===== src/rtl/scan_pkg.sv =====
// rtl/scan_pkg.sv - shared state encoding and default geometry for the LED scan controller
package scan_pkg;

  typedef enum logic [1:0] {
    S_RRST  = 2'd0,
    S_SHIFT = 2'd1,
    S_LATCH = 2'd2
  } scan_state_e;

  localparam int COLS         = 64;
  localparam int ROW_BITS     = 4;
  localparam int PWM_STEPS    = 31;
  localparam int BLANK_CYCLES = 4;

endpackage


===== src/rtl/led_scan_ctrl.sv =====
// rtl/led_scan_ctrl.sv - HUB75 panel scan and AL422 read sequencing behind the RGB555 receiver
module led_scan_ctrl #(
  parameter int COLS         = scan_pkg::COLS,
  parameter int ROW_BITS     = scan_pkg::ROW_BITS,
  parameter int PWM_STEPS    = scan_pkg::PWM_STEPS,
  parameter int BLANK_CYCLES = scan_pkg::BLANK_CYCLES
) (
  input  logic                in_clk,
  input  logic                in_nrst,
  input  logic                led_clk,
  input  logic                pwm_cntr_strobe,
  input  logic                alrst_strobe,
  input  logic [2:0]          rgb1_in,
  input  logic [2:0]          rgb2_in,
  output logic [7:0]          pwm_value,
  output logic                panel_clk,
  output logic [2:0]          panel_rgb1,
  output logic [2:0]          panel_rgb2,
  output logic                panel_lat,
  output logic                panel_oe_n,
  output logic [ROW_BITS-1:0] panel_row,
  output logic                al_re_n,
  output logic                al_rrst_n
);

  localparam int COL_W = (COLS > 1) ? $clog2(COLS) : 1;
  localparam int PWM_W = (PWM_STEPS > 1) ? $clog2(PWM_STEPS) : 1;
  localparam int BLK_W = $clog2(BLANK_CYCLES);

  localparam logic [COL_W-1:0] COL_LAST = COL_W'(COLS - 1);
  localparam logic [PWM_W-1:0] PWM_LAST = PWM_W'(PWM_STEPS - 1);
  localparam logic [BLK_W-1:0] BLK_LAST = BLK_W'(BLANK_CYCLES - 1);

  typedef scan_pkg::scan_state_e state_e;

  state_e              state_q, state_d;
  logic [COL_W-1:0]    col_q, col_d;
  logic [BLK_W-1:0]    blank_q, blank_d;
  logic [ROW_BITS-1:0] row_q, row_d;
  logic [PWM_W-1:0]    pwm_q, pwm_d;
  logic [1:0]          rrst_cnt_q, rrst_cnt_d;
  logic                clk_q, clk_d;
  logic                lat_q, lat_d;
  logic                oe_n_q, oe_n_d;
  logic                re_n_q, re_n_d;
  logic                rrst_n_q, rrst_n_d;
  logic [2:0]          rgb1_q, rgb1_d;
  logic [2:0]          rgb2_q, rgb2_d;

  always_ff @(posedge in_clk) begin
    if (!in_nrst) begin
      state_q    <= scan_pkg::S_RRST;
      col_q      <= '0;
      blank_q    <= '0;
      row_q      <= '0;
      pwm_q      <= '0;
      rrst_cnt_q <= '0;
      clk_q      <= 1'b0;
      lat_q      <= 1'b0;
      oe_n_q     <= 1'b1;
      re_n_q     <= 1'b1;
      rrst_n_q   <= 1'b1;
      rgb1_q     <= '0;
      rgb2_q     <= '0;
    end else begin
      state_q    <= state_d;
      col_q      <= col_d;
      blank_q    <= blank_d;
      row_q      <= row_d;
      pwm_q      <= pwm_d;
      rrst_cnt_q <= rrst_cnt_d;
      clk_q      <= clk_d;
      lat_q      <= lat_d;
      oe_n_q     <= oe_n_d;
      re_n_q     <= re_n_d;
      rrst_n_q   <= rrst_n_d;
      rgb1_q     <= rgb1_d;
      rgb2_q     <= rgb2_d;
    end
  end

  always_comb begin
    state_d    = state_q;
    col_d      = col_q;
    blank_d    = blank_q;
    row_d      = row_q;
    pwm_d      = pwm_q;
    rrst_cnt_d = rrst_cnt_q;
    clk_d      = 1'b0;
    lat_d      = 1'b0;
    oe_n_d     = oe_n_q;
    re_n_d     = re_n_q;
    rrst_n_d   = rrst_n_q;
    rgb1_d     = rgb1_q;
    rgb2_d     = rgb2_q;

    unique case (state_q)
      scan_pkg::S_RRST: begin
        oe_n_d = 1'b1;
        re_n_d = 1'b1;
        // Read-reset pulse is two cycles wide, then one idle cycle before reads resume.
        case (rrst_cnt_q)
          2'd0: begin
            if (alrst_strobe) begin
              rrst_n_d   = 1'b0;
              rrst_cnt_d = 2'd1;
            end
          end
          2'd1: rrst_cnt_d = 2'd2;
          2'd2: begin
            rrst_n_d   = 1'b1;
            rrst_cnt_d = 2'd3;
          end
          default: begin
            re_n_d     = 1'b0;
            col_d      = '0;
            rrst_cnt_d = 2'd0;
            state_d    = scan_pkg::S_SHIFT;
          end
        endcase
      end

      scan_pkg::S_SHIFT: begin
        clk_d  = led_clk;
        oe_n_d = 1'b0;
        if (led_clk) begin
          rgb1_d = rgb1_in;
          rgb2_d = rgb2_in;
        end
        if (pwm_cntr_strobe) begin
          if (col_q == COL_LAST) begin
            // Blank together with the read stop so the latch window is fully dark.
            col_d   = '0;
            re_n_d  = 1'b1;
            oe_n_d  = 1'b1;
            blank_d = '0;
            state_d = scan_pkg::S_LATCH;
          end else begin
            col_d = col_q + COL_W'(1);
          end
        end
      end

      scan_pkg::S_LATCH: begin
        oe_n_d = 1'b1;
        lat_d  = (blank_q == BLK_W'(0));
        if (blank_q == BLK_W'(1)) begin
          row_d = row_q + ROW_BITS'(1);
        end
        if (blank_q == BLK_LAST) begin
          blank_d = '0;
          if (row_q == '0) begin
            pwm_d   = (pwm_q == PWM_LAST) ? '0 : pwm_q + PWM_W'(1);
            state_d = scan_pkg::S_RRST;
          end else begin
            re_n_d  = 1'b0;
            state_d = scan_pkg::S_SHIFT;
          end
        end else begin
          blank_d = blank_q + BLK_W'(1);
        end
      end

      default: state_d = scan_pkg::S_RRST;
    endcase
  end

  assign pwm_value  = 8'(pwm_q);
  assign panel_clk  = clk_q;
  assign panel_rgb1 = rgb1_q;
  assign panel_rgb2 = rgb2_q;
  assign panel_lat  = lat_q;
  assign panel_oe_n = oe_n_q;
  assign panel_row  = row_q;
  assign al_re_n    = re_n_q;
  assign al_rrst_n  = rrst_n_q;

endmodule


===== config.mk =====
export PLATFORM = asap7
export DESIGN_NAME = led_scan_ctrl
export DESIGN_NICKNAME = d
export VERILOG_FILES = /design/src/rtl/scan_pkg.sv /design/src/rtl/led_scan_ctrl.sv
export SDC_FILE = /design/constraint.sdc
export NUM_CORES = 1
export LEC_CHECK = 0
export ABC_AREA = 1
export CAP_MARGIN = 20
export CORE_UTILIZATION = 30
export CORNER = BC
export CTS_BUF_LIST = BUFx16f_ASAP7_75t_R
export DETAILED_ROUTE_END_ITERATION = 16
export DONT_BUFFER_PORTS = 1
export PLACE_DENSITY = 0.48
export SLEW_MARGIN = 40
export SYNTH_ARGS = -nofsm -noshare
export SYNTH_HDL_FRONTEND = slang
export SYNTH_SLANG_ARGS = --single-unit

===== constraint.sdc =====
# times in ps, capacitances in fF
create_clock -name in_clk -period 185 [get_ports in_clk]
set_clock_uncertainty 20 [all_clocks]
set_input_delay 9.25 -clock in_clk [delete_from_list [all_inputs] [get_ports in_clk]]
set_output_delay 9.25 -clock in_clk [all_outputs]
set_load 5 [all_outputs]

Word-level counts from Yosys, hierarchy flattened
Cells that the tools add are included.
{"block": "word_totals", "ff_bits": 32, "inputBits": 11, "out_inout_bits": 23, "elab_cells": 81}
{"block": "classes", "add_sub_neg": 4, "eq_ne": 14, "n_mux": 28, "reduce_logical": 22}
{"op": "6-bit two-way mux", "count": 3}
{"op": "2-bit two-way mux", "count": 8}
{"op": "2-bit inequality test, second input constant", "count": 6}
{"op": "2-bit one-hot mux with 3 select lines", "count": 2}
{"op": "6-bit one-hot mux with 2 select lines", "count": 1}
{"op": "3-bit AND reduction", "count": 4}
{"op": "2-bit AND reduction", "count": 5}
{"op": "1-bit two-way mux", "count": 9}
{"op": "2-bit nonzero test", "count": 4}
{"op": "6-bit by 1-bit adder with 6-bit output, second input constant", "count": 1}
{"op": "2-bit by 1-bit equality test with 1-bit output, second input constant", "count": 3}
{"op": "2-bit equality test, second input constant", "count": 3}
{"op": "6-bit equality test, second input constant", "count": 1}
{"op": "2-bit zero test", "count": 3}
{"op": "5-bit by 1-bit adder with 5-bit output, second input constant", "count": 1}
{"op": "5-bit equality test, second input constant", "count": 1}
{"op": "5-bit two-way mux", "count": 1}
{"op": "5-bit AND reduction", "count": 1}
{"op": "4-bit by 1-bit adder with 4-bit output, second input constant", "count": 1}
{"op": "4-bit zero test", "count": 1}
{"op": "1-bit one-hot mux with 2 select lines", "count": 2}
{"op": "2-bit one-hot mux with 2 select lines", "count": 1}
{"op": "4-bit AND reduction", "count": 1}
{"op": "1-bit one-hot mux with 3 select lines", "count": 1}
{"op": "other kinds (4)", "count": 4}

Depth between registers and ports, before layout
{"block": "depth", "ltp_word": 4, "mapped_depth": 7}

Worst setup path before layout
OpenSTA, ideal clock, no wires.
{"block": "synth_timing", "path_type": "reg2reg", "from": "register state_q[0] (netlist bit)", "to": "register pwm_q[2]", "t_arrival_ps": 149.3, "slack_ps": 1.6, "path_stages_with_launch": 8, "period_less_slack_ps": 183.4, "cell_sequence": "DFFHQNx1 INVx3 NOR2x2 NAND2x2 NOR2x2 INVx3 NAND2x1 AOI21x1"}
{"block": "synth_via", "elab_chain_cells": 2}
{"item": "start, declared", "line_no": "led_scan_ctrl.sv:36", "rtl": "state_e state_q, state_d;"}
{"item": "start signal, assigned", "line_no": "led_scan_ctrl.sv:52", "rtl": "state_q <= scan_pkg::S_RRST;"}
{"item": "start signal, assigned", "line_no": "led_scan_ctrl.sv:66", "rtl": "state_q <= state_d;"}
{"item": "2-bit equality test", "line_no": "led_scan_ctrl.sv:97", "rtl": "unique case (state_q)"}
{"item": "3-bit AND reduction (no source line)"}
{"item": "end signal, assigned", "line_no": "led_scan_ctrl.sv:70", "rtl": "pwm_q <= pwm_d;"}
{"item": "end, declared", "line_no": "led_scan_ctrl.sv:40", "rtl": "logic [PWM_W-1:0] pwm_q, pwm_d;"}
Every way passes these cells.
A chain may end at the register's enable or synchronous reset.

Worst setup path after layout
{"block": "layout_timing", "from": "register state_q[1] (netlist bit)", "to": "register blank_q[0]"}
{"block": "layout_via", "elab_chain_cells": 3}
{"item": "2-bit by 1-bit equality test with 1-bit output or 2-bit equality test (tied branches)", "line_no": "led_scan_ctrl.sv:97"}
{"item": "2-bit inequality test (no source line) or 2-bit nonzero test (tied branches)"}
{"item": "3-bit AND reduction (no source line)"}
{"item": "end signal, assigned", "line_no": "led_scan_ctrl.sv:68", "rtl": "blank_q <= blank_d;"}
{"item": "end, declared", "line_no": "led_scan_ctrl.sv:38", "rtl": "logic [BLK_W-1:0] blank_q, blank_d;"}
Several ways; a longest one is shown, not always the timed one.

==> results_dict.tcl <==
set metrics [dict create \
    outcome "finished clean" \
    routabilityCongestion 0.519 \
    rr_worst_depth 6 \
    final_util 0.405 \
    core_area_sq_um 81.3 \
    fmax_ghz 5.65 \
    rsz0062_at_grt "false" \
    placed_area_sq_um 28.9 \
    cts_tree "done" \
    ff2ff_setup_slack_ps 8 \
    vias_per_cell 5.42 \
    critPathCaptureType "flop" \
    dp_cells 290 \
    clk_latency_ps 31 \
    synth_adder_area_share 0 \
    dieHeight_um 11.2 \
    worst_hold_slack_ps 2.52 \
    worstHoldPathType "input port to flop" \
    wire_per_inst_um 1.43 \
    synthCells 204 \
    final_nets 273 \
    clk_pin_slew_ps 8 \
    yosysUniqueCellTypes 29 \
    async_reset_ff_frac 0 \
    whs_endpoint "panel_rgb2[1]" \
    nFillCells 402 \
    final_common_cell "INVx1" \
    worstMarginPinSlew_ps 61.9 \
    grt_pass1_wl_um 751 \
    cp.arrival_ps 178 \
    fin_area_sq_um 32.9 \
    crit_required_ps 186 \
    min_period_over_period 0.957 \
    ys_seq_area_frac 0.370 \
    ios 34 \
    row_count 33 \
    synth_area_sq_um 25.3 \
    power_frac_clock 0.414 \
    tns_ps 0 \
    power.share.sequential 0.363 \
    hpwl_um 341 \
    synth_seq_cells 32 \
    area_delta_synth_final_pct 30.4 \
    synth_xor_area_frac 0.0191 \
    drv_slew 0 \
    synth_comb_area_leader "simple AND/OR/NAND/NOR gates" \
    synthSimpleGateAreaFrac 0.298 \
    grt_max_degree 22 \
    dieArea_sq_um 125 \
    drive_gt1_frac 0.397 \
    final_hold_viol_count 0 \
    synth-compound-area-share 0.222 \
    power.density_mw_per_mm2 26800 \
    grt_util_all_layers 0.0481 \
    p_leak_nw 21.7 \
    route.antenna.remaining_nets 0 \
    slew-limit-headroom 0.807 \
    start_util 0.311 \
    p_comb_frac 0.223 \
    dieWidth_um 11.2 \
    stdcell_count 328 \
    root_buffer "BUFx16f" \
    first_global_vias 1731 \
    syn_area_per_cell_sq_um 0.124 \
    final_cell_mix "INVx1 (31), DFFHQNx1 (30), NAND2x1 (29), BUFx2 (28), BUFx3 (28)" \
    p_int_mw 0.634 \
    worstHoldStart "rgb2_in[1]" \
    switchingPower_mw 0.247 \
    drt_iter0_drc 21 \
    reg2reg_from "state_q[1]" \
    vias 1778 \
    diodes 0 \
    vdd_ir_drop_max_v 0.00696 \
    min_path_cells 4 \
    r2r-end "blank_q[0]" \
    path_max_fanout 6 \
    numClockSinks 32 \
    start_kind "flop" \
    setup_viol 0 \
    switching_share 0.280 \
    critPathKind "flop to flop" \
    drc 0 \
    h-tree-depth 2 \
    total_power_mw 0.881 \
    drtPass1Iterations 2 \
    clockBufferDepth 2 \
    grt_overflow 0 \
    synth-main-ff-cell "DFFHQNx1" \
    io_buffer_count 0 \
    fin_crit_ps 177 \
    drv_cap 0 \
    ys_warn_count 1 \
    layout_setup_ws_ps 7.91 \
    numCtsBuffers 5 \
    wl_um 470 \
    dpl_worst_slack_ps -0.145 \
]
logic make-up after synthesis:
logic type | after synthesis
DFF | 32
AOI/OAI and AO/OA | 50
and+or+nand+nor | 75
buffers and inverters | 43
xor gates and xnor gates | 3
other | 1
worst max-delay path, cell delays in order, from the launching register on:
cell and delay, ps:
DFFHQNx2 51, INVx3 11, NOR2x2 15, NAND2x2 21, NOR2x1 16, NOR2x1 13
OA21x2 18
power groups by stage:
| stage | registers, mW | logic (mW) | clock network [mW] |
|---|---|---|---|
| after global placement | 0.325 | 0.172 | 0 |
| after global routing | 0.321 | 0.207 | 0.378 |
| after detailed placement | 0.325 | 0.171 | 0 |
| final | 0.320 | 0.197 | 0.364 |
| after floorplan | 0.327 | 0.151 | 0 |
| after CTS | 0.320 | 0.191 | 0.369 |
cells in the mapped netlist, types with 2 or more instances:
master	number	area (sq um)
AND2x2	2	0.175
AND3x1	6	0.525
AO21x1	9	0.787
AOI21x1	13	1.52
BUFx2	6	0.437
DFFHQNx1	32	9.33
INVx1	31	1.36
INVx2	2	0.117
INVx3	3	0.219
NAND2x1	29	2.54
NAND2x2	4	0.583
NAND3x1	6	0.962
NOR2x1	19	1.66
NOR2x2	4	0.583
OA211x2	8	0.933
OA21x2	11	1.12
OAI21x1	4	0.467
OR4x1	2	0.204
XOR2x2	3	0.481
repair_timing:
item	CTS	global route
setup endpoints to repair	0	13
hold buffers	27	1
gates resized for setup	0	2
hold endpoints to repair	32	1
setup buffers	0	3
worst max path at each step:
stage | slack (ps) | startpoint | to
2_1_floorplan | 2 | state_q[0] | pwm_q[2]
3_3_place_gp | 2 | state_q[1] | col_q[2]
3_5_place_dp | -0.1 | state_q[1] | col_q[2]
4_1_cts | 0.1 | state_q[1] | panel_rgb2[0]
5_1_grt | 0.7 | state_q[0] | pwm_q[4]
6_report | 8 | state_q[1] | blank_q[0]
per-layer routing:
metal / GRT usage / wire [um]
M2: 0.105 / 205
M3: 0.0909 / 214
M4: 0.0201 / 30
M5: 0.0192 / 19
M6: 0 / 0
M7: 0 / 0
flip-flops by register name, indices dropped and copies added (netlist names):
register,cells
rrst_cnt_q,2
al_rrst_n,1
panel_lat,1
panel_row,4
blank_q,2
panel_oe_n,1
state_q,2
panel_rgb2,3
col_q,6
al_re_n,1
panel_rgb1,3
panel_clk,1
pwm_q,5
final cells by class:
| type | instances | area, sq um | area share |
|---|---|---|---|
| inverter | 36 | 1.69 | 0.0514 |
| sequential | 32 | 9.36 | 0.284 |
| multi-input combinational | 128 | 13.6 | 0.413 |
| tap | 66 | 1.92 | 0.0585 |
| clock buffer | 5 | 1.60 | 0.0487 |
| timing repair buffer | 56 | 4.49 | 0.136 |
| tie | 3 | 0.131 | 0.00399 |
| clock inverter | 2 | 0.117 | 0.00354 |
Note: power is estimated with default switching activity, not from simulation.
